Note: the PDK is modified. The flow below ran on IHP SG13G2 with a modified .lib file, in which the cells' delays, pin capacitances and power were randomly rescaled. The results are therefore not those of the original IHP SG13G2. The other PDK files (.lef, .gds, wire RC) are unchanged.

--- src/rtl/rob_cmplt_queue_if.sv ---
// -----------------------------------------------------------------------------
// rob_cmplt_queue_if
//   Bundles the completion-queue signals between the execution units (master)
//   and the completion queue (slave). The ROB side (completed/cmplt_valid) is
//   carried in the same bundle because the queue drives it directly.
//
//   flush        master -> slave   drop every pending completion
//   src_tag      master -> slave   source s tag at [s*TAG_WIDTH +: TAG_WIDTH]
//   src_valid    master -> slave   per-source tag valid
//   src_ready    slave  -> master  per-source FIFO has room
//   completed    slave  -> ROB     slot k tag at [k*TAG_WIDTH +: TAG_WIDTH]
//   cmplt_valid  slave  -> ROB     per-slot valid, packed from bit 0
//   pending_ct   slave  -> master  tags held across all FIFOs
//   rr_ptr       slave  -> master  debug view of the arbitration start source
//
// Handshake: a tag on source s is transferred on a rising edge where
//   src_valid[s] && src_ready[s] (and flush is low). The master may raise
//   src_valid at any time; src_ready depends only on the FIFO fill level, never
//   on src_valid. There is no ready on the ROB side: every cmplt_valid bit is
//   consumed in the cycle it is shown.
// -----------------------------------------------------------------------------
interface rob_cmplt_queue_if #(
    parameter int TAG_WIDTH   = 5,
    parameter int NUM_SRC     = 4,
    parameter int SRC_DEPTH   = 4,
    parameter int CMPLT_WIDTH = 3
);
    localparam int PCW = $clog2(NUM_SRC * SRC_DEPTH + 1);
    localparam int SW  = (NUM_SRC > 1) ? $clog2(NUM_SRC) : 1;

    logic                             flush;
    logic [TAG_WIDTH*NUM_SRC-1:0]     src_tag;
    logic [NUM_SRC-1:0]               src_valid;
    logic [NUM_SRC-1:0]               src_ready;
    logic [TAG_WIDTH*CMPLT_WIDTH-1:0] completed;
    logic [CMPLT_WIDTH-1:0]           cmplt_valid;
    logic [PCW-1:0]                   pending_ct;
    logic [SW-1:0]                    rr_ptr;

    modport master (
        output flush, src_tag, src_valid,
        input  src_ready, completed, cmplt_valid, pending_ct, rr_ptr
    );

    modport slave (
        input  flush, src_tag, src_valid,
        output src_ready, completed, cmplt_valid, pending_ct, rr_ptr
    );
endinterface

--- src/rtl/rob_cmplt_queue.sv ---
// -----------------------------------------------------------------------------
// rob_cmplt_queue
//   Completion side of the reorder buffer. Each execution unit pushes finished
//   ROB tags into its own small FIFO; every cycle a round-robin arbiter pops up
//   to CMPLT_WIDTH non-empty FIFOs (one pop per FIFO) and registers their head
//   tags onto the ROB completion slots, packed from slot 0.
//
//   clk   in  rising-edge clock
//   rst   in  asynchronous, active-low reset
//   bus   slave side of rob_cmplt_queue_if (see that file for the signal list)
// -----------------------------------------------------------------------------
module rob_cmplt_queue #(
    parameter int TAG_WIDTH   = 5,
    parameter int NUM_SRC     = 4,
    parameter int SRC_DEPTH   = 4,
    parameter int CMPLT_WIDTH = 3
) (
    input  logic              clk,
    input  logic              rst,
    rob_cmplt_queue_if.slave  bus
);
    localparam int CTW = $clog2(SRC_DEPTH + 1);
    localparam int PW  = $clog2(SRC_DEPTH);
    localparam int SW  = (NUM_SRC > 1) ? $clog2(NUM_SRC) : 1;
    localparam int PCW = $clog2(NUM_SRC * SRC_DEPTH + 1);
    localparam int KW  = $clog2(CMPLT_WIDTH + 1);

    logic [TAG_WIDTH-1:0]             mem [NUM_SRC][SRC_DEPTH];
    logic [PW-1:0]                    rd_ptr [NUM_SRC];
    logic [PW-1:0]                    wr_ptr [NUM_SRC];
    logic [CTW-1:0]                   count [NUM_SRC];
    logic [CTW-1:0]                   count_nxt [NUM_SRC];
    logic [NUM_SRC-1:0]               ready;
    logic [NUM_SRC-1:0]               push;
    logic [NUM_SRC-1:0]               pop;
    logic [SW-1:0]                    rr_ptr;
    logic [SW-1:0]                    rr_nxt;
    logic [SW-1:0]                    last_grant;
    logic                             any_grant;
    logic [SW:0]                      scan_idx;
    logic [SW:0]                      rr_inc;
    logic [KW-1:0]                    n_grant;
    logic [TAG_WIDTH*CMPLT_WIDTH-1:0] slot_tag;
    logic [CMPLT_WIDTH-1:0]           slot_valid;
    logic [TAG_WIDTH*CMPLT_WIDTH-1:0] completed_q;
    logic [CMPLT_WIDTH-1:0]           valid_q;
    logic [PCW-1:0]                   pending_q;
    logic [PCW-1:0]                   pending_nxt;

    // Ready comes from the fill level alone, so a full FIFO refuses a push even
    // when it is being popped in the same cycle (no pass-through).
    always_comb begin
        ready = '0;
        push  = '0;
        for (int s = 0; s < NUM_SRC; s++) begin
            ready[s] = (count[s] < CTW'(SRC_DEPTH));
            push[s]  = bus.src_valid[s] & ready[s] & ~bus.flush;
        end
    end

    // Round-robin scan starting at rr_ptr. The k-th non-empty source found
    // lands in slot k, which keeps cmplt_valid packed from bit 0.
    always_comb begin
        pop        = '0;
        slot_tag   = '0;
        slot_valid = '0;
        n_grant    = '0;
        last_grant = rr_ptr;
        any_grant  = 1'b0;
        scan_idx   = '0;
        for (int i = 0; i < NUM_SRC; i++) begin
            scan_idx = {1'b0, rr_ptr} + (SW+1)'(i);
            if (scan_idx >= (SW+1)'(NUM_SRC)) begin
                scan_idx = scan_idx - (SW+1)'(NUM_SRC);
            end
            if (!bus.flush && (count[scan_idx[SW-1:0]] != '0) &&
                (n_grant < KW'(CMPLT_WIDTH))) begin
                pop[scan_idx[SW-1:0]] = 1'b1;
                slot_tag[n_grant*TAG_WIDTH +: TAG_WIDTH] =
                    mem[scan_idx[SW-1:0]][rd_ptr[scan_idx[SW-1:0]]];
                slot_valid[n_grant] = 1'b1;
                n_grant    = n_grant + KW'(1);
                last_grant = scan_idx[SW-1:0];
                any_grant  = 1'b1;
            end
        end
    end

    // Next arbitration start is the source after the last one granted.
    always_comb begin
        rr_inc = {1'b0, last_grant} + (SW+1)'(1);
        if (rr_inc >= (SW+1)'(NUM_SRC)) begin
            rr_inc = rr_inc - (SW+1)'(NUM_SRC);
        end
        rr_nxt = any_grant ? rr_inc[SW-1:0] : rr_ptr;
    end

    // Per-source fill levels and their total, registered together.
    always_comb begin
        pending_nxt = '0;
        for (int s = 0; s < NUM_SRC; s++) begin
            count_nxt[s] = count[s] + CTW'(push[s]) - CTW'(pop[s]);
            pending_nxt  = pending_nxt + PCW'(count_nxt[s]);
        end
    end

    always_ff @(posedge clk or negedge rst) begin
        if (!rst) begin
            for (int s = 0; s < NUM_SRC; s++) begin
                count[s]  <= '0;
                rd_ptr[s] <= '0;
                wr_ptr[s] <= '0;
            end
            rr_ptr      <= '0;
            completed_q <= '0;
            valid_q     <= '0;
            pending_q   <= '0;
        end else if (bus.flush) begin
            for (int s = 0; s < NUM_SRC; s++) begin
                count[s]  <= '0;
                rd_ptr[s] <= '0;
                wr_ptr[s] <= '0;
            end
            rr_ptr      <= '0;
            completed_q <= '0;
            valid_q     <= '0;
            pending_q   <= '0;
        end else begin
            for (int s = 0; s < NUM_SRC; s++) begin
                count[s] <= count_nxt[s];
                if (push[s]) begin
                    wr_ptr[s] <= wr_ptr[s] + PW'(1);
                end
                if (pop[s]) begin
                    rd_ptr[s] <= rd_ptr[s] + PW'(1);
                end
            end
            rr_ptr      <= rr_nxt;
            completed_q <= slot_tag;
            valid_q     <= slot_valid;
            pending_q   <= pending_nxt;
        end
    end

    // Tag storage needs no reset: a slot is only read once its count covers it.
    always_ff @(posedge clk) begin
        for (int s = 0; s < NUM_SRC; s++) begin
            if (push[s]) begin
                mem[s][wr_ptr[s]] <= bus.src_tag[s*TAG_WIDTH +: TAG_WIDTH];
            end
        end
    end

    assign bus.src_ready   = ready;
    assign bus.completed   = completed_q;
    assign bus.cmplt_valid = valid_q;
    assign bus.pending_ct  = pending_q;
    assign bus.rr_ptr      = rr_ptr;

endmodule

--- src/flat_wrapper.sv ---
// flat-port wrapper written by rule: the top's interface ports become plain ports
module rob_cmplt_queue_flat 
#(
    parameter int TAG_WIDTH   = 5,
    parameter int NUM_SRC     = 4,
    parameter int SRC_DEPTH   = 4,
    parameter int CMPLT_WIDTH = 3
)
  (clk, rst, bus_flush, bus_src_tag, bus_src_valid, bus_src_ready, bus_completed, bus_cmplt_valid, bus_pending_ct, bus_rr_ptr);
  rob_cmplt_queue_if #(.TAG_WIDTH(TAG_WIDTH), .NUM_SRC(NUM_SRC), .SRC_DEPTH(SRC_DEPTH), .CMPLT_WIDTH(CMPLT_WIDTH)) bus_i ();
  input  logic clk;
  input  logic rst;
  input wire logic [$bits(bus_i.flush)-1:0] bus_flush;
  input wire logic [$bits(bus_i.src_tag)-1:0] bus_src_tag;
  input wire logic [$bits(bus_i.src_valid)-1:0] bus_src_valid;
  output wire logic [$bits(bus_i.src_ready)-1:0] bus_src_ready;
  output wire logic [$bits(bus_i.completed)-1:0] bus_completed;
  output wire logic [$bits(bus_i.cmplt_valid)-1:0] bus_cmplt_valid;
  output wire logic [$bits(bus_i.pending_ct)-1:0] bus_pending_ct;
  output wire logic [$bits(bus_i.rr_ptr)-1:0] bus_rr_ptr;
  assign bus_i.flush = bus_flush;
  assign bus_i.src_tag = bus_src_tag;
  assign bus_i.src_valid = bus_src_valid;
  assign bus_src_ready = bus_i.src_ready;
  assign bus_completed = bus_i.completed;
  assign bus_cmplt_valid = bus_i.cmplt_valid;
  assign bus_pending_ct = bus_i.pending_ct;
  assign bus_rr_ptr = bus_i.rr_ptr;
  rob_cmplt_queue #(.TAG_WIDTH(TAG_WIDTH), .NUM_SRC(NUM_SRC), .SRC_DEPTH(SRC_DEPTH), .CMPLT_WIDTH(CMPLT_WIDTH)) u_core (.clk(clk), .rst(rst), .bus(bus_i));
endmodule
--- config.mk ---
export PLATFORM = ihp-sg13g2
export DESIGN_NAME = rob_cmplt_queue_flat
export DESIGN_NICKNAME = d
export VERILOG_FILES = /design/src/rtl/rob_cmplt_queue_if.sv /design/src/rtl/rob_cmplt_queue.sv /design/src/flat_wrapper.sv
export SDC_FILE = /design/constraint.sdc
export NUM_CORES = 1
export LEC_CHECK = 0
export ABC_AREA = 1
export BUFFER_PORTS_ARGS = -buffer_cell sg13g2_buf_2
export CAP_MARGIN = 40
export CORE_ASPECT_RATIO = 1.4
export CORE_UTILIZATION = 24
export DETAILED_ROUTE_END_ITERATION = 10
export GPL_TIMING_DRIVEN = 1
export HOLD_SLACK_MARGIN = 0.1
export LIB_FILES = /design/modified/sg13g2_stdcell_typ_1p20V_25C.lib
export PLACE_DENSITY_LB_ADDON = 0.15
export SLEW_MARGIN = 0
export SYNTH_ARGS = -nofsm -noshare
export SYNTH_HDL_FRONTEND = slang
export SYNTH_SLANG_ARGS = --single-unit
--- constraint.sdc ---
create_clock -name clk -period 3.8 [get_ports clk]
set_clock_uncertainty 0.05 [all_clocks]
set_input_delay 0 -clock clk [delete_from_list [all_inputs] [get_ports clk]]
set_output_delay 0 -clock clk [all_outputs]
set_load 0.005 [all_outputs]
--- ihp-sg13g2_excerpts/config.mk ---
# From ihp-sg13g2/config.mk (excerpt)
# The design's config.mk overrides what is set with ?=.
export DONT_USE_CELLS += \
sg13g2_lgcp_1 \
sg13g2_sighold \
sg13g2_slgcp_1 \
sg13g2_dfrbp_2
export IO_PLACER_V ?= Metal2
export IO_PLACER_H ?= Metal3
export MIN_ROUTING_LAYER    ?= Metal2
export MAX_ROUTING_LAYER    ?= Metal5
--- ihp-sg13g2_excerpts/tech.lef ---
# From ihp-sg13g2/lef/sg13g2_tech.lef (excerpt)
LAYER Metal1
  TYPE ROUTING ;
  DIRECTION HORIZONTAL ;
  PITCH 0.42 ;
  WIDTH 0.16 ;
END Metal1
LAYER Metal2
  TYPE ROUTING ;
  DIRECTION VERTICAL ;
  PITCH 0.48 ;
  WIDTH 0.20 ;
END Metal2
LAYER Metal3
  TYPE ROUTING ;
  DIRECTION HORIZONTAL ;
  PITCH 0.42 ;
  WIDTH 0.20 ;
END Metal3
LAYER Metal4
  TYPE ROUTING ;
  DIRECTION VERTICAL ;
  PITCH 0.48 ;
  WIDTH 0.20 ;
END Metal4
LAYER Metal5
  TYPE ROUTING ;
  DIRECTION HORIZONTAL ;
  PITCH 0.42 ;
  WIDTH 0.20 ;
END Metal5
# From ihp-sg13g2/lef/sg13g2_stdcell.lef (excerpt)
SITE CoreSite
  CLASS CORE ;
  SIZE 0.48 BY 3.78 ;
END CoreSite
--- ihp-sg13g2_excerpts/setRC.tcl ---
# From ihp-sg13g2/setRC.tcl (excerpt)
# Resistance in kohm and capacitance in pF, per um of wire. Final timing uses extracted values instead.
set_layer_rc -layer Metal2 -resistance 2.53519E-03 -capacitance 1.69121E-04
set_layer_rc -layer Metal3 -resistance 1.54329E-03 -capacitance 1.82832E-04
set_layer_rc -layer Metal4 -resistance 6.31424E-04 -capacitance 1.66454E-04
set_layer_rc -layer Metal5 -resistance 6.84051E-04 -capacitance 8.57431E-05
set_wire_rc -signal -resistance 2.07259E-03 -capacitance 1.73072E-04
set_wire_rc -clock -resistance 2.48603E-03 -capacitance 1.44812E-04
--- ihp-sg13g2_excerpts/modified/cells.lib ---
/* Modified .lib (not the original IHP SG13G2 values) */
/* Excerpt of the modified library that the flow read. Cells: for some kinds of gate, the type with
   the most total area after synthesis (run 1). It also covers part of the worst setup path after
   synthesis (run 1). Delay tables are given for some arcs of that path, cut to the rows and columns
   near its slews and loads. Further tables are examples, with their first few index points only.
   Other cells, attributes and tables are omitted. */
/* /design/modified/sg13g2_stdcell_typ_1p20V_25C.lib (modified) */
library (sg13g2_stdcell_typ_1p20V_25C) {
  delay_model : table_lookup;
  capacitive_load_unit (1,pf);
  leakage_power_unit : "1pW";
  time_unit : "1ns";
  voltage_unit : "1V";
  input_threshold_pct_fall : 50;
  input_threshold_pct_rise : 50;
  nom_voltage : 1.2;
  output_threshold_pct_fall : 50;
  output_threshold_pct_rise : 50;
  slew_lower_threshold_pct_fall : 20;
  slew_lower_threshold_pct_rise : 20;
  slew_upper_threshold_pct_fall : 80;
  slew_upper_threshold_pct_rise : 80;
  power_lut_template (POWER_7x7ds1) {
    variable_1 : input_transition_time;
    variable_2 : total_output_net_capacitance;
  }
  lu_table_template (TIMING_DELAY_7x7ds1) {
    variable_1 : input_net_transition;
    variable_2 : total_output_net_capacitance;
  }
  power_lut_template (passive_POWER_7x1ds1) {
    variable_1 : input_transition_time;
  }
  cell (sg13g2_a21oi_1) {
    area : 9.072;
    cell_leakage_power : 269.021;
    pin (Y) {
      direction : "output";
      function : "!((A1*A2)+B1)";
      max_capacitance : 0.3;
      timing () {
        related_pin : "A1";
        timing_sense : negative_unate;
        timing_type : combinational;
        cell_rise (TIMING_DELAY_7x7ds1) {
          index_1 ("0.0186, 0.0966, 0.174");
          index_2 ("0.001, 0.0234, 0.039");
          values ( \
            "0.0497248, 0.189425, 0.28486", \
            "0.0770067, 0.223832, 0.319716", \
            "0.0919408, 0.252759, 0.349864" \
          );
        }
      }
    }
    pin (A1) {
      direction : "input";
      capacitance : 0.00412907;
      rise_capacitance : 0.00409071;
      fall_capacitance : 0.00416743;
    }
    pin (A2) {
      direction : "input";
      capacitance : 0.0041778;
      rise_capacitance : 0.00424127;
      fall_capacitance : 0.00411433;
    }
    pin (B1) {
      direction : "input";
      capacitance : 0.00394326;
      rise_capacitance : 0.00403986;
      fall_capacitance : 0.00384667;
    }
  }
  cell (sg13g2_and2_1) {
    area : 9.072;
    cell_leakage_power : 255.955;
    pin (X) {
      direction : "output";
      function : "(A*B)";
      max_capacitance : 0.3;
      timing () {
        related_pin : "A";
        timing_sense : positive_unate;
        timing_type : combinational;
        cell_rise (TIMING_DELAY_7x7ds1) {
          index_1 ("0.0186, 0.0966, 0.174");
          index_2 ("0.001, 0.0234");
          values ( \
            "0.108065, 0.220184", \
            "0.160534, 0.274239", \
            "0.194966, 0.310018" \
          );
        }
      }
    }
    pin (A) {
      direction : "input";
      capacitance : 0.00391554;
      rise_capacitance : 0.00391833;
      fall_capacitance : 0.00391274;
    }
    pin (B) {
      direction : "input";
      capacitance : 0.00390562;
      rise_capacitance : 0.00398783;
      fall_capacitance : 0.00382342;
    }
  }
  cell (sg13g2_buf_1) {
    area : 7.2576;
    cell_leakage_power : 229.459;
    pin (X) {
      direction : "output";
      function : "A";
      max_capacitance : 0.3;
    }
    pin (A) {
      direction : "input";
      capacitance : 0.00294241;
      rise_capacitance : 0.00298055;
      fall_capacitance : 0.00290427;
    }
  }
  cell (sg13g2_buf_8) {
    area : 23.5872;
    pin (X) {
      direction : "output";
      function : "A";
      max_capacitance : 2.4;
      timing () {
        related_pin : "A";
        timing_sense : positive_unate;
        timing_type : combinational;
        cell_fall (TIMING_DELAY_7x7ds1) {
          index_1 ("0.0186, 0.0966, 0.174");
          index_2 ("0.001, 0.1872");
          values ( \
            "0.0586279, 0.119583", \
            "0.0931841, 0.155264", \
            "0.116191, 0.180284" \
          );
        }
      }
    }
    pin (A) {
      direction : "input";
      capacitance : 0.0111355;
      rise_capacitance : 0.0113215;
      fall_capacitance : 0.0109495;
    }
  }
  cell (sg13g2_dfrbpq_1) {
    area : 48.9888;
    cell_leakage_power : 684.091;
    pin (Q) {
      direction : "output";
      function : "IQ";
      max_capacitance : 0.3;
      timing () {
        related_pin : "CLK";
        timing_sense : non_unate;
        timing_type : rising_edge;
        cell_rise (TIMING_DELAY_7x7ds1) {
          index_1 ("0.0186, 0.0966, 0.174");
          index_2 ("0.001, 0.0234, 0.039");
          values ( \
            "0.200079, 0.283592, 0.339036", \
            "0.24817, 0.332419, 0.388012", \
            "0.281027, 0.36512, 0.420699" \
          );
        }
      }
    }
    pin (CLK) {
      direction : "input";
      capacitance : 0.00360058;
      rise_capacitance : 0.00386016;
      fall_capacitance : 0.00329775;
      internal_power () {
        rise_power (passive_POWER_7x1ds1) {
          index_1 ("0.0186, 0.0966, 0.174");
          values ( \
            "0.015576, 0.0150313, 0.0150685" \
          );
        }
      }
    }
    pin (D) {
      direction : "input";
      capacitance : 0.00184551;
      rise_capacitance : 0.00183239;
      fall_capacitance : 0.00185864;
    }
    pin (RESET_B) {
      direction : "input";
      capacitance : 0.00661266;
      rise_capacitance : 0.00662557;
      fall_capacitance : 0.00660189;
    }
    ff (IQ,IQN) {
      clear : "RESET_B'";
      clocked_on : "CLK";
      next_state : "D";
    }
  }
  cell (sg13g2_inv_1) {
    area : 5.4432;
    cell_leakage_power : 76.2339;
    pin (Y) {
      direction : "output";
      function : "!(A)";
      max_capacitance : 0.3;
    }
    pin (A) {
      direction : "input";
      capacitance : 0.00435852;
      rise_capacitance : 0.00443718;
      fall_capacitance : 0.00427988;
    }
  }
  cell (sg13g2_inv_4) {
    area : 10.8864;
    pin (Y) {
      direction : "output";
      function : "!(A)";
      max_capacitance : 1.2;
      timing () {
        related_pin : "A";
        timing_sense : negative_unate;
        timing_type : combinational;
        cell_fall (TIMING_DELAY_7x7ds1) {
          index_1 ("0.174, 0.3294");
          index_2 ("0.001, 0.0936");
          values ( \
            "0.0407326, 0.15466", \
            "0.0508519, 0.206504" \
          );
        }
      }
    }
    pin (A) {
      direction : "input";
      capacitance : 0.0170561;
      rise_capacitance : 0.0173619;
      fall_capacitance : 0.0167501;
    }
  }
  cell (sg13g2_mux2_1) {
    area : 18.144;
    cell_leakage_power : 310.387;
    pin (X) {
      direction : "output";
      function : "(!S*A0)+(S*A1)";
      max_capacitance : 0.3;
      timing () {
        related_pin : "A0";
        timing_sense : positive_unate;
        timing_type : combinational;
        cell_rise (TIMING_DELAY_7x7ds1) {
          index_1 ("0.0186, 0.0966");
          index_2 ("0.001, 0.0234, 0.039");
          values ( \
            "0.102647, 0.1944, 0.252074", \
            "0.148788, 0.240974, 0.298773" \
          );
        }
      }
    }
    pin (A0) {
      direction : "input";
      capacitance : 0.00367033;
      rise_capacitance : 0.00372637;
      fall_capacitance : 0.00361427;
    }
    pin (A1) {
      direction : "input";
      capacitance : 0.00380769;
      rise_capacitance : 0.00386351;
      fall_capacitance : 0.00375186;
    }
    pin (S) {
      direction : "input";
      capacitance : 0.00666641;
      rise_capacitance : 0.0067275;
      fall_capacitance : 0.00660532;
    }
  }
  cell (sg13g2_nand2_1) {
    area : 7.2576;
    cell_leakage_power : 99.9321;
    pin (Y) {
      direction : "output";
      function : "!(A*B)";
      max_capacitance : 0.3;
      internal_power () {
        related_pin : "B";
        rise_power (POWER_7x7ds1) {
          index_1 ("0.0186, 0.0966, 0.174");
          index_2 ("0.001, 0.0234, 0.039");
          values ( \
            "0.0022826, 0.00245524, 0.00242636", \
            "0.00210409, 0.00229595, 0.00230203", \
            "0.00224022, 0.00222379, 0.00226721" \
          );
        }
      }
    }
    pin (A) {
      direction : "input";
      capacitance : 0.00346312;
      rise_capacitance : 0.00351317;
      fall_capacitance : 0.00341306;
    }
    pin (B) {
      direction : "input";
      capacitance : 0.00357374;
      rise_capacitance : 0.00371524;
      fall_capacitance : 0.00343224;
    }
  }
  cell (sg13g2_nand3_1) {
    area : 9.072;
    pin (Y) {
      direction : "output";
      function : "!(A*B*C)";
      max_capacitance : 0.3;
      timing () {
        related_pin : "A";
        timing_sense : negative_unate;
        timing_type : combinational;
        cell_rise (TIMING_DELAY_7x7ds1) {
          index_1 ("0.0186, 0.0966");
          index_2 ("0.001, 0.0234");
          values ( \
            "0.0276681, 0.0965382", \
            "0.0532377, 0.142957" \
          );
        }
      }
    }
    pin (A) {
      direction : "input";
      capacitance : 0.00345572;
      rise_capacitance : 0.00349889;
      fall_capacitance : 0.00341256;
    }
    pin (B) {
      direction : "input";
      capacitance : 0.00361139;
      rise_capacitance : 0.00373789;
      fall_capacitance : 0.00348488;
    }
    pin (C) {
      direction : "input";
      capacitance : 0.003575;
      rise_capacitance : 0.0037203;
      fall_capacitance : 0.00342971;
    }
  }
  cell (sg13g2_nor2_1) {
    area : 7.2576;
    cell_leakage_power : 164.189;
    pin (Y) {
      direction : "output";
      function : "!(A+B)";
      max_capacitance : 0.3;
    }
    pin (A) {
      direction : "input";
      capacitance : 0.00398329;
      rise_capacitance : 0.00394596;
      fall_capacitance : 0.00402063;
    }
    pin (B) {
      direction : "input";
      capacitance : 0.00382397;
      rise_capacitance : 0.00392053;
      fall_capacitance : 0.0037274;
    }
  }
  cell (sg13g2_nor3_2) {
    area : 16.3296;
    pin (Y) {
      direction : "output";
      function : "!(A+B+C)";
      max_capacitance : 0.6;
      timing () {
        related_pin : "B";
        timing_sense : negative_unate;
        timing_type : combinational;
        cell_fall (TIMING_DELAY_7x7ds1) {
          index_1 ("0.0966, 0.174");
          index_2 ("0.001, 0.0468");
          values ( \
            "0.0530125, 0.125909", \
            "0.0680966, 0.161696" \
          );
        }
      }
    }
    pin (A) {
      direction : "input";
      capacitance : 0.00754519;
      rise_capacitance : 0.00745902;
      fall_capacitance : 0.00763137;
    }
    pin (B) {
      direction : "input";
      capacitance : 0.00753486;
      rise_capacitance : 0.0075327;
      fall_capacitance : 0.00753701;
    }
    pin (C) {
      direction : "input";
      capacitance : 0.00729912;
      rise_capacitance : 0.00752353;
      fall_capacitance : 0.00707471;
    }
  }
  cell (sg13g2_o21ai_1) {
    area : 9.072;
    cell_leakage_power : 182.362;
    pin (Y) {
      direction : "output";
      function : "!((A1+A2)*B1)";
      max_capacitance : 0.3;
      timing () {
        related_pin : "A1";
        timing_sense : negative_unate;
        timing_type : combinational;
        cell_rise (TIMING_DELAY_7x7ds1) {
          index_1 ("0.0186, 0.0966, 0.174");
          index_2 ("0.001, 0.0234, 0.039");
          values ( \
            "0.0782046, 0.261644, 0.387251", \
            "0.111558, 0.299557, 0.425496", \
            "0.133244, 0.332005, 0.458405" \
          );
        }
      }
      internal_power () {
        related_pin : "B1";
        rise_power (POWER_7x7ds1) {
          index_1 ("0.0186, 0.0966");
          index_2 ("0.001, 0.0234, 0.039");
          values ( \
            "0.00286539, 0.00373432, 0.00372142", \
            "0.0026059, 0.00333497, 0.00340091" \
          );
        }
      }
    }
    pin (A1) {
      direction : "input";
      capacitance : 0.00337155;
      rise_capacitance : 0.00346418;
      fall_capacitance : 0.00327892;
    }
    pin (A2) {
      direction : "input";
      capacitance : 0.0033406;
      rise_capacitance : 0.00352754;
      fall_capacitance : 0.00315366;
    }
    pin (B1) {
      direction : "input";
      capacitance : 0.00320963;
      rise_capacitance : 0.00329962;
      fall_capacitance : 0.00311964;
    }
  }
  cell (sg13g2_tiehi) {
    area : 7.2576;
    cell_leakage_power : 66.1954;
    pin (L_HI) {
      direction : "output";
      function : "1";
    }
  }
  cell (sg13g2_xnor2_1) {
    area : 14.5152;
    cell_leakage_power : 368.11;
    pin (Y) {
      direction : "output";
      function : "!(A^B)";
      max_capacitance : 0.3;
      timing () {
        related_pin : "A";
        timing_sense : non_unate;
        timing_type : combinational;
        cell_rise (TIMING_DELAY_7x7ds1) {
          index_1 ("0.0186, 0.0966, 0.174");
          index_2 ("0.001, 0.0234");
          values ( \
            "0.0875777, 0.300128", \
            "0.13192, 0.351919", \
            "0.159466, 0.396651" \
          );
        }
      }
    }
    pin (A) {
      direction : "input";
      capacitance : 0.00843268;
      rise_capacitance : 0.00848247;
      fall_capacitance : 0.0083829;
    }
    pin (B) {
      direction : "input";
      capacitance : 0.00763247;
      rise_capacitance : 0.00766441;
      fall_capacitance : 0.00760052;
    }
  }
}
# results with the modified .lib
# Cells and area after synthesis (run 1), for the excerpt's cell types
[synth_cells_by_type]
columns = ["lib_cell", "n", "total_area_um2"]
rows = [
  ["dfrbpq_1", 133, 6515.5],
  ["nand2_1", 306, 2220.8],
  ["o21ai_1", 175, 1587.6],
  ["nand3_1", 111, 1007.0],
  ["a21oi_1", 93, 843.7],
  ["inv_1", 133, 723.9],
  ["nor2_1", 76, 551.6],
  ["buf_1", 54, 391.9],
  ["mux2_1", 20, 362.9],
  ["xnor2_1", 6, 87.1],
  ["nor3_2", 2, 32.7],
  ["buf_8", 1, 23.6],
  ["inv_4", 1, 10.9],
  ["and2_1", 1, 9.1],
  ["tiehi", 1, 7.3],
  ["types not in the excerpt (16)", 126, 1344.2],
  ["total", 1239, 15719.7],
]

# Slew, load and delay along the worst setup path after synthesis (run 1)
# OpenSTA, ideal clock, no wires.
[synth_launch]
path_kind = "register -> register"
launch_clk_at_ns = 0.0000
[synth_arcs]
columns = ["lib_cell", "arc", "edge_in_out", "in_slew_ns", "fanout", "load_pF", "arc_delay_ns", "t_out_ns"]
rows = [
  ["dfrbpq_1", "CLK->Q", "rise->rise", 0.0000, 4, 0.0345, 0.3114, 0.3114],
  ["inv_4", "A->Y", "rise->fall", 0.1890, 2, 0.0144, 0.0587, 0.3702],
  ["buf_8", "A->X", "fall->fall", 0.0435, 10, 0.0360, 0.0812, 0.4514],
  ["nand3_1", "B->Y", "fall->rise", 0.0277, 1, 0.0071, 0.0547, 0.5061],
  ["nand2_2", "B->Y", "rise->fall", 0.0580, 2, 0.0100, 0.0718, 0.5779],
  ["nand2_2", "A->Y", "fall->rise", 0.0531, 2, 0.0103, 0.0478, 0.6257],
  ["nand2_2", "A->Y", "rise->fall", 0.0444, 2, 0.0108, 0.0624, 0.6882],
  ["nor2_2", "B->Y", "fall->rise", 0.0538, 10, 0.0383, 0.1586, 0.8468],
  ["nand3_1", "B->Y", "rise->fall", 0.1746, 1, 0.0046, 0.1318, 0.9786],
  ["buf_4", "A->X", "fall->fall", 0.0875, 9, 0.0311, 0.1084, 1.0870],
  ["nand3_1", "A->Y", "fall->rise", 0.0374, 2, 0.0109, 0.0664, 1.1534],
  ["nand3_1", "B->Y", "rise->fall", 0.0756, 3, 0.0183, 0.1958, 1.3493],
  ["(+3 left out)", "-", "-", "-", "-", "-", "-", "-"],
  ["nand2_2", "B->Y", "rise->fall", 0.0536, 3, 0.0109, 0.0723, 1.6426],
  ["nor2_1", "B->Y", "fall->rise", 0.0522, 2, 0.0116, 0.1103, 1.7530],
  ["nor3_2", "B->Y", "rise->fall", 0.1167, 2, 0.0073, 0.0677, 1.8206],
  ["o21ai_1", "A1->Y", "fall->rise", 0.0421, 3, 0.0111, 0.1716, 1.9922],
  ["nand2_1", "A->Y", "rise->fall", 0.1737, 1, 0.0034, 0.0867, 2.0790],
  ["nand2_1", "A->Y", "fall->rise", 0.0639, 2, 0.0076, 0.0621, 2.1411],
  ["nand2_1", "A->Y", "rise->fall", 0.0533, 1, 0.0072, 0.0742, 2.2153],
  ["nor2b_2", "A->Y", "fall->rise", 0.0630, 4, 0.0209, 0.1052, 2.3205],
  ["inv_1", "A->Y", "rise->fall", 0.1081, 2, 0.0073, 0.0654, 2.3860],
  ["o21ai_1", "A1->Y", "fall->rise", 0.0459, 1, 0.0035, 0.1106, 2.4966],
  ["nand2_1", "A->Y", "rise->fall", 0.0868, 1, 0.0029, 0.0643, 2.5609],
  ["nor2b_1", "B_N->Y", "fall->fall", 0.0455, 1, 0.0019, 0.0726, 2.6334],
]
[synth_path_end]
t_arrival_ns = 2.6334
required_time_ns = 3.5988
setup_slack_ns = 0.9653

# results with the modified .lib
==> results.tsv, run 1 <==
stage	metric	value	unit
floorplan	die_h	338	um
clocking	htree_num_levels	5	
clocking	worstSkewPairLatency	0.30	ns
routing	drc	0	
timing	min_period_over_period	89.6	%
floorplan	tap_cells	0	
critical_path	ff2ff_setup_slack	0.39	ns
critical_path	startpoint_type	flop	
place	gp_congestion	0.455	
final_layout	fin_nets	1512	
floorplan	num_rows	79	
grt	grt_max_degree	17	
final_layout	fin_util	30.5	%
routing	num_vias	8815	
timing	period_minus_slack	3.41	ns
place	dp_cells	1407	
synthesis	ys_top_cells_by_count	nand2_1, o21ai_1, dfrbpq_1, inv_1, nand3_1	
min_path	min_from	bus_flush	
run_status	outcome	finished, violations left	
clocking	cts.clk_slew.worst_paths	0.02	ns
synthesis	yosys_warnings	1	
final_layout	area_delta_synth_final	25.3	%
timing	fin_ws	0.395	ns
final_layout	stdcell_count	1488	
place	io_buffers	55	
timing	setup_viol	0	
routing	routed_wl	41.9	mm
final_layout	fill_cells	4456	
routing	vias_per_cell	5.92	
synthesis	synth_top_cell_area_share	41.4	%
clocking	clk_path_buf_depth	3	
grt	first_global_vias	8788	
final_layout	antenna_cells_inserted	0	
timing	worstMarginPinSlew	0.541	ns
clocking	tritoncts	done	
synthesis	synth-seq-cells	133	
critical_path	crit_top_cell	nand2_2	
floorplan	die_area	84900	um^2
routing	dr.pass1.iters	5	
grt	grtUsagemetal3	9.55	%
synthesis	ys.flop_type	dfrbpq_1	
routing	drtAntennaViolNets	0	
run_status	violations	fanout limit	
critical_path	worstSetupPathType	reg -> reg	
power	power.density	641	nW/um^2
clocking	clock-root-buffer	buf_16	
grt	grt_usage	6.60	%
grt	use_metal4	0.121	%
timing	fmax	294	MHz
grt	top_usage_layer	Metal2	
synthesis	ys_seq_area_share	41.4	%
grt	antenna_found_initial	0	
timing	maxSlewViolCount	0	
floorplan	ios	56	
critical_path	cp_slowest_cell	dfrbpq_1	
critical_path	path_max_fanout	8	
timing	final-hold-violation-count	0	
clocking	cts.sinks	133	
grt	grt_overflow	0	
synthesis	syn_area_per_cell	12.7	um^2
critical_path	cp_data_required_time	3.90	ns
timing	drv_fanout	1	
floorplan	coreArea	64500	um^2
floorplan	initial_core_util	24.4	%
synthesis	syn_area	15700	um^2
min_path	hold_end	u_core.count[8]	
place	dpl.hpwl	34.6	mm
routing	wire_per_inst	28.1	um
synthesis	synth_area_leaders	dfrbpq_1, nand2_1, o21ai_1	
critical_path	critPathMaxStageDelay	0.33	ns
critical_path	reg2reg_from	u_core.bus.rr_ptr[0]	
critical_path	endpoint_kind	flop	
synthesis	syn_inst	1239	
critical_path	reg2reg_depth	24	
routing	detail_route.iter0.violations	468	
min_path	holdPathStages	3	
critical_path	r2r_end	u_core.bus.pending_ct[3]	
critical_path	cp_cell_sequence	inv_4 > nand2_1 > nand2_2 > buf_1 > inv_2 > a21oi_1 > nor3_2 > nand3_1 > nand2_2 > nand2_2 > nand2_1 > nand2_1 > nand2_2 > o21ai_1 > nand2_2 > nor2b_1 > nand2_2 > nand3_1 > nand3_1 > a21oi_2 > inv_2 > o21ai_1 > nand2_1 > nor2b_1	
flow_run	max_cap_viol_count	0	
final_layout	drive_above_1_share	10.3	%
grt	grt_use_metal2	17.5	%
power	ir_worst_vdd	7.74	mV
place	post-place-ws	0.325	ns
synthesis	synth_cell_types	31	
timing	maxSlewHeadroom	78.4	%
synthesis	synth.most_common_cell	nand2_1	
grt	grt_first_pass_wirelength	62.3	mm
floorplan	dieWidth	251	um
power	p_leak	3440	nW
timing	finalSetupTns	0	ns
critical_path	arrival	3.50	ns
clocking	numCtsBuffers	49	
synthesis	yosys.area.top_type	dfrbpq_1	
timing	rsz0062_at_grt	no	
min_path	hold_class	in -> reg	
through the flow:
| stage | total power, W | hold WS [ns] | area [um^2] |
|---|---|---|---|
| floorplan | 0.00728 | 0.0742 | 16300 |
| global placement | 0.00856 | 0.188 | 17000 |
| detailed placement | 0.00858 | 0.178 | 17000 |
| CTS | 0.0127 | 0.175 | 19700 |
| global route | 0.0133 | 0.166 | 19700 |
| finish | 0.0126 | 0.217 | 19700 |
cell families after synthesis:
group | share of synthesized area (%)
DFF | 41.4
and+or+nand+nor | 29.6
muxes | 2.31
other | 0.0462
buffers and inverters | 8.02
AOI/OAI and AO/OA | 17.9
xor gates and xnor gates | 0.646
area by class of cell:
type                       count  area (um^2)  share of cell area, %
multi-input combinational    905         7940                   40.3
sequential                   133         6520                   33.1
clock buffer                  54         2270                   11.5
timing repair buffer         176         1610                   8.19
inverter                     140          778                   3.95
tie                           80          581                   2.95
routing by layer:
| layer | routed length [um] | share of wire, % |
|---|---|---|
| Metal5 | 9 | 0.021 |
| Metal3 | 16600 | 40 |
| Metal2 | 23900 | 57 |
| Metal4 | 1320 | 3.2 |
critical path, delay by kind of cell, from the launching register on:
family / cells / cell delay, ns
AO/OA/AOI/OAI: 4 / 0.43
flip-flops: 1 / 0.33
AND/OR/NAND/NOR: 16 / 2.05
buffers and inverters: 4 / 0.39
cell usage in the layout (no fill, tap or decap), types with 20 or more instances in the layout:
cell type / n
tiehi: 80
o21ai_1: 175
nand3_1: 111
nor2b_1: 25
buf_2: 60
inv_1: 133
nand2_1: 306
buf_16: 49
dlygate4sd3_1: 26
nor2_1: 75
nand2_2: 25
a21oi_1: 93
buf_1: 95
dfrbpq_1: 133
mux2_1: 20
timing repair:
| action | 4_1_cts | 5_1_grt |
|---|---|---|
| hold buffers | 26 | 0 |
| gates resized for setup | 0 | 1 |
| setup buffers | 0 | 1 |
| setup endpoints to repair | 0 | 2 |
| hold endpoints to repair | 101 | 0 |
where the power goes:
part / internal (W) / switching [W]
clock: 0.00327 / 0.000777
combinational: 0.00175 / 0.00287
sequential: 0.00370 / 0.000250
sequential cells by signal (all words and copies together) (netlist names):
name,count
u_core.bus.cmplt_valid,3
u_core.rd_ptr,8
u_core.count,12
u_core.bus.rr_ptr,2
u_core.mem,80
u_core.bus.pending_ct,5
u_core.wr_ptr,8
u_core.bus.completed,15
how the worst max path moves through the flow:
stage,startpoint,endpoint,slack (ns),cells past startpoint
2_1_floorplan,u_core.bus.rr_ptr[0],u_core.bus.pending_ct[3],0.97,26
3_3_place_gp,u_core.bus.rr_ptr[0],u_core.bus.pending_ct[3],0.40,24
3_5_place_dp,u_core.bus.rr_ptr[0],u_core.bus.pending_ct[3],0.32,24
4_1_cts,u_core.bus.rr_ptr[0],u_core.bus.pending_ct[3],0.34,24
5_1_grt,u_core.bus.rr_ptr[0],u_core.bus.pending_ct[3],0.02,25
6_report,u_core.bus.rr_ptr[0],u_core.bus.pending_ct[3],0.39,24
Note: power is estimated with default switching activity, not from simulation.
==> run 2: changes to the inputs <==
--- a/config.mk
+++ b/config.mk
@@ -10,6 +10,7 @@
 export CAP_MARGIN = 40
 export CORE_ASPECT_RATIO = 1.4
 export CORE_UTILIZATION = 24
+export CTS_BUF_LIST = sg13g2_buf_8 sg13g2_buf_16
 export DETAILED_ROUTE_END_ITERATION = 10
 export GPL_TIMING_DRIVEN = 1
 export HOLD_SLACK_MARGIN = 0.1
# results with the modified .lib
==> run 2 against run 1 <==
Against the previous run: the run still ends with fanout limit unresolved; utilization about the same; cell count did not move; combinational power about the same; sequential power about the same; maximum frequency is essentially flat; cell area about the same; clock power about the same; total power shrank 0.33%; die area stayed put; non-clock buffer count did not move; worst setup slack improved by 0.0014 ns; wire length is essentially flat; critical path type unchanged; largest cell class unchanged.
==> results.tsv, run 2 (synthesized netlist as in run 1, its figures left out) <==
stage	metric	value	unit
timing	maxSlewHeadroom	78.5	%
min_path	hold_end	u_core.count[8]	
routing	drtAntennaViolNets	0	
clocking	tritoncts	done	
timing	setup_viol	0	
power	switching_power	0.00390	W
timing	fmax	294	MHz
place	dpl_cell_area	17000	um^2
critical_path	path_buf_inv	4	
clocking	numCtsBuffers	49	
routing	num_vias	8829	
power	sw_frac_of_total	31.0	%
grt	use_metal4	0.121	%
clocking	clock-root-buffer	buf_16	
min_path	holdPathStages	3	
min_path	min_from	bus_flush	
place	io_buffers	55	
place	dp_cells	1407	
grt	grt_max_degree	17	
timing	maxSlewViolCount	0	
grt	grtUsagemetal3	9.55	%
critical_path	reg2reg_from	u_core.bus.rr_ptr[0]	
clocking	clk_path_buf_depth	3	
floorplan	die_area	84900	um^2
power	p_int	0.00869	W
floorplan	dieWidth	251	um
critical_path	worstSetupPathType	reg -> reg	
critical_path	path_max_fanout	8	
flow_run	max_cap_viol_count	0	
run_status	outcome	finished, violations left	
grt	grt_use_metal2	17.5	%
final_layout	final_common_cell	nand2_1	
routing	drc	0	
power	p_seq_share	31.4	%
floorplan	tap_cells	0	
power	power.density	640	nW/um^2
routing	detail_route.iter0.violations	490	
final_layout	antenna_cells_inserted	0	
power	pwr-share-clk	31.9	%
timing	min_period_over_period	89.6	%
critical_path	reg2reg_depth	24	
floorplan	ios	56	
final_layout	stdcell_count	1488	
grt	first_global_vias	8787	
routing	vias_per_cell	5.93	
critical_path	cp_data_required_time	3.90	ns
floorplan	initial_core_util	24.4	%
final_layout	largest_register_ffs	80	
power	p_leak	3440	nW
place	gp_congestion	0.455	
place	dpl.hpwl	34.6	mm
timing	hold_ws	0.218	ns
timing	finalSetupTns	0	ns
routing	routed_wl	41.9	mm
critical_path	endpoint_kind	flop	
grt	grt_overflow	0	
place	post-place-ws	0.325	ns
timing	period_minus_slack	3.40	ns
timing	rsz0062_at_grt	no	
critical_path	ff2ff_setup_slack	0.40	ns
grt	grt_usage	6.60	%
clocking	htree_num_levels	5	
critical_path	critPathMaxStageDelay	0.33	ns
power	ir_worst_vdd	7.74	mV
timing	drv_fanout	1	
floorplan	coreArea	64500	um^2
clocking	worstSkewPairLatency	0.30	ns
routing	dr.pass1.iters	5	
min_path	hold_class	in -> reg	
grt	top_usage_layer	Metal2	
clocking	cts.clk_slew.worst_paths	0.02	ns
final_layout	drive_above_1_share	10.0	%
final_layout	final_cell_mix	nand2_1, o21ai_1, inv_1	
run_status	violations	fanout limit	
clocking	cts.sinks	133	
final_layout	area_delta_synth_final	25.2	%
critical_path	cp_slowest_cell	dfrbpq_1	
final_layout	fin_nets	1512	
critical_path	startpoint_type	flop	
timing	final-hold-violation-count	0	
routing	wire_per_inst	28.1	um
floorplan	die_h	338	um
final_layout	finalInstanceArea	19700	um^2
critical_path	cp_cell_sequence	inv_4 > nand2_1 > nand2_2 > buf_1 > inv_2 > a21oi_1 > nor3_2 > nand3_1 > nand2_2 > nand2_2 > nand2_1 > nand2_1 > nand2_2 > o21ai_1 > nand2_2 > nor2b_1 > nand2_2 > nand3_1 > nand3_1 > a21oi_2 > inv_2 > o21ai_1 > nand2_1 > nor2b_1	
grt	grt_first_pass_wirelength	62.2	mm
critical_path	arrival	3.50	ns
floorplan	num_rows	79	
critical_path	crit_top_cell	nand2_2	
timing	fin_ws	0.396	ns
critical_path	crit_family	simple AND/OR/NAND/NOR gates	
critical_path	r2r_end	u_core.bus.pending_ct[3]	
timing	worstMarginPinSlew	0.539	ns
power	p_comb_share	36.7	%
grt	antenna_found_initial	0	
-- run 2: cell count changes in the layout (fill, tap and decap cells not counted) --
cell / before / now
buf_2: 60 / 55
inv_1: 133 / 138
-- run 2: final cells by class --
class / count / area, um^2
clock buffers: 49 / 2220
clock inverters: 5 / 27.2
fillers: 4457 / 44800
inverters: 140 / 778
multi-input cells: 905 / 7940
flip-flops and latches: 133 / 6520
tie cells: 80 / 581
repair buffers: 176 / 1610
-- run 2: worst max path at each step --
stage | startpoint | to | slack [ns] | cells past startpoint
final | u_core.bus.rr_ptr[0] | u_core.bus.pending_ct[3] | 0.40 | 24
after global routing | u_core.bus.rr_ptr[0] | u_core.bus.pending_ct[3] | 0.02 | 25
after CTS | u_core.bus.rr_ptr[0] | u_core.bus.pending_ct[3] | 0.34 | 24
after detailed placement | u_core.bus.rr_ptr[0] | u_core.bus.pending_ct[3] | 0.32 | 24
after global placement | u_core.bus.rr_ptr[0] | u_core.bus.pending_ct[3] | 0.40 | 24
after floorplan | u_core.bus.rr_ptr[0] | u_core.bus.pending_ct[3] | 0.97 | 26
-- run 2: tightest hold or removal path, stage by stage --
cell,delay [ns]
dlygate4sd3_1,0.32
buf_2,0.14
nor2b_1,0.05
-- run 2: repair_timing --
action | 4_1_cts | 5_1_grt
hold buffers | 26 | 0
endpoints found under the setup margin | 0 | 2
resized for setup | 0 | 1
setup buffers | 0 | 1
hold endpoints to repair | 101 | 0
-- run 2: metal layers --
layer	routed length, um	share of wire, %	up-vias
Metal1	-	-	4593
Metal2	23900	57	4072
Metal5	37	0.088	-
Metal4	1280	3.1	6
Metal3	16600	40	158
-- run 2: through the flow --
step / power, W / utilization (%)
after global placement: 0.00856 / 26.3
after global routing: 0.0133 / 30.5
final: 0.0126 / 30.5
after floorplan: 0.00728 / -
after detailed placement: 0.00858 / 26.3
after CTS: 0.0127 / 30.5
-- run 2: power by group through the flow --
stage | Clock (W) | Combinational [W] | Sequential, W
final | 0.00402 | 0.00462 | 0.00395
after global routing | 0.00413 | 0.00513 | 0.00400
after CTS | 0.00405 | 0.00465 | 0.00396
after detailed placement | 0 | 0.00460 | 0.00398
after global placement | 0 | 0.00459 | 0.00398
after floorplan | 0 | 0.00338 | 0.00390
==> run 3: changes to the inputs <==
--- a/config.mk
+++ b/config.mk
@@ -12,9 +12,9 @@
 export CORE_UTILIZATION = 24
 export CTS_BUF_LIST = sg13g2_buf_8 sg13g2_buf_16
 export DETAILED_ROUTE_END_ITERATION = 10
-export GPL_TIMING_DRIVEN = 1
 export HOLD_SLACK_MARGIN = 0.1
 export LIB_FILES = /design/modified/sg13g2_stdcell_typ_1p20V_25C.lib
+export MAX_ROUTING_LAYER = Metal4
 export PLACE_DENSITY_LB_ADDON = 0.15
 export SLEW_MARGIN = 0
 export SYNTH_ARGS = -nofsm -noshare
==> constraint.sdc (replaced) <==
create_clock -name clk -period 3.4 [get_ports clk]
set_clock_uncertainty 0.05 [all_clocks]
set_input_delay 0 -clock clk [delete_from_list [all_inputs] [get_ports clk]]
set_output_delay 0 -clock clk [all_outputs]
set_load 0.005 [all_outputs]
# results with the modified .lib
==> run 3 against run 2 <==
Against the previous run: the flow still finishes with violations (fanout limit); utilization is 0.35 points higher; global-route usage is 2.6 points higher; non-clock buffer count is 24 higher; critical path depth is 1 lower; register-to-register slack worse by 0.14 ns; flip-flop and latch count stayed put; sequential share of layout area is 0.37 points lower; die area stayed put; worst setup slack worse by 0.14 ns; count of clock-buffer cells in the layout stayed put; sequential power is 12% higher; clock power is 12% higher; largest cell class unchanged.
==> results.tsv, run 3 (synthesized netlist as in run 1, its figures left out) <==
stage	metric	value	unit
flow_run	max_cap_viol_count	0	
final_layout	finalInstanceArea	19900	um^2
critical_path	startpoint_type	flop	
place	dpl.hpwl	34.6	mm
routing	vias_per_cell	5.84	
final_layout	largest_register_ffs	80	
timing	hold_ws	0.206	ns
min_path	hold_class	in -> reg	
critical_path	crit_top_cell	nand3_1	
floorplan	die_area	84900	um^2
floorplan	tap_cells	0	
grt	grt_first_pass_wirelength	63.5	mm
routing	drc	0	
clocking	clk_path_buf_depth	3	
critical_path	worstSetupPathType	reg -> reg	
timing	min_period_over_period	92.4	%
critical_path	path_max_fanout	6	
routing	detail_route.iter0.violations	404	
critical_path	cp_slowest_cell	dfrbpq_1	
clocking	worstSkewPairLatency	0.30	ns
power	p_leak	3430	nW
critical_path	path_buf_inv	2	
routing	wl_metal2	23.9	mm
place	io_buffers	55	
final_layout	fin_util	30.9	%
floorplan	ios	56	
place	dpl_cell_area	17000	um^2
routing	drtAntennaViolNets	0	
timing	fmax	318	MHz
timing	period_minus_slack	3.14	ns
timing	worstMarginPinSlew	0.482	ns
floorplan	initial_core_util	24.4	%
timing	maxSlewViolCount	0	
power	finalPower	0.0143	W
timing	setup_viol	0	
run_status	violations	fanout limit	
critical_path	endpoint_kind	flop	
clocking	cts.sinks	133	
timing	maxSlewHeadroom	80.8	%
floorplan	dieWidth	251	um
timing	final-hold-violation-count	0	
timing	drv_fanout	1	
clocking	numCtsBuffers	49	
final_layout	final_cell_mix	nand2_1, o21ai_1, inv_1	
final_layout	drive_above_1_share	10.8	%
routing	highest_layer	Metal4	
floorplan	coreArea	64500	um^2
routing	routed_wl	42.1	mm
place	post-place-ws	0.0656	ns
grt	grt_overflow	0	
final_layout	fill_cells	4482	
routing	dr.pass1.iters	6	
final_layout	fin_nets	1536	
clocking	cts.clk_slew.worst_paths	0.02	ns
critical_path	critPathMaxStageDelay	0.27	ns
grt	antenna_found_initial	0	
final_layout	multi_input_area	7970	um^2
grt	grt_usage	9.22	%
routing	routed-wl-metal3	16.7	mm
critical_path	arrival	3.24	ns
routing	wl_metal4	1.54	mm
clocking	clock-root-buffer	buf_16	
place	gp_congestion	0.599	
clocking	tritoncts	done	
critical_path	crit_family	simple AND/OR/NAND/NOR gates	
power	power.density	716	nW/um^2
final_layout	antenna_cells_inserted	0	
timing	fin_ws	0.258	ns
final_layout	area_delta_synth_final	26.6	%
final_layout	seq_area	6520	um^2
critical_path	cp_data_required_time	3.50	ns
floorplan	die_h	338	um
run_status	outcome	finished, violations left	
routing	num_vias	8836	
grt	first_global_vias	8975	
critical_path	cp_cell_sequence	nor2_1 > nand3_1 > a21oi_2 > nor2_2 > nand3_1 > nand3_1 > nand2_2 > buf_1 > nand3_1 > nand2_2 > nand2_2 > o21ai_1 > nand2_2 > nor2b_1 > nand2_2 > nand3_1 > nand3_1 > buf_2 > nand3_1 > a21oi_2 > nand2_1 > nand2_1 > nor2b_1	
grt	grt_max_degree	17	
routing	wire_per_inst	27.8	um
floorplan	num_rows	79	
final_layout	final_common_cell	nand2_1	
clocking	htree_num_levels	5	
power	ir_worst_vdd	14.7	mV
==> run 3: cell types whose count changed in the layout (fill, tap and decap cells not counted), sizes merged <==
cell  before  now
buf      199  223
==> run 3: per-layer routing <==
| metal | track usage [%] | up-vias |
|---|---|---|
| Metal1 | - | 4631 |
| Metal2 | 17.7 | 4040 |
| Metal3 | 9.67 | 165 |
| Metal4 | 0.217 | 0 |
| Metal5 | - | - |
==> run 3: final timing paths <==
kind,start,depth (start not counted),slack (ns),to
min,bus_flush,3,0.21,u_core.count[11]
min reg2reg,u_core.mem[3][12],2,0.33,u_core.mem[3][12]
max in group asynchronous,rst,6,2.09,u_core.rd_ptr[0]
max,u_core.count[7],23,0.26,u_core.bus.pending_ct[3]
min in group asynchronous,rst,2,0.25,u_core.bus.cmplt_valid[0]
max reg2reg,u_core.count[7],23,0.26,u_core.bus.pending_ct[3]
==> run 3: worst min-delay path: stages <==
cell and delay [ns]:
dlygate4sd3_1 0.33, buf_2 0.13, nor2b_1 0.05
==> run 3: what timing repair did <==
action,in CTS,in global routing
setup endpoints to repair,0,4
setup buffers,0,17
resized for setup,0,13
hold endpoints to repair,100,0
hold buffers,26,0
==> run 3: area by class of cell <==
cell class                 instances  share of cell area, %
clock buffer                      49                   11.2
clock inverter                     5                  0.137
inverter                         140                   3.91
multi-input combinational        905                   40.1
sequential                       133                   32.7
tie                               80                   2.92
timing repair buffer             200                   9.06
==> run 3: power breakdown <==
group	switching [W]	internal [W]	total (W)
Sequential	0.000282	0.00414	0.00442
Clock	0.000872	0.00362	0.00449
Combinational	0.00326	0.00209	0.00535
==> run 3: metrics by stage <==
step                      std cells  setup TNS [ns]
after floorplan                1318               0
after global placement         1415               0
after detailed placement       1415               0
after CTS                      1495               0
after global routing           1512         -0.0169
final                          1512               0
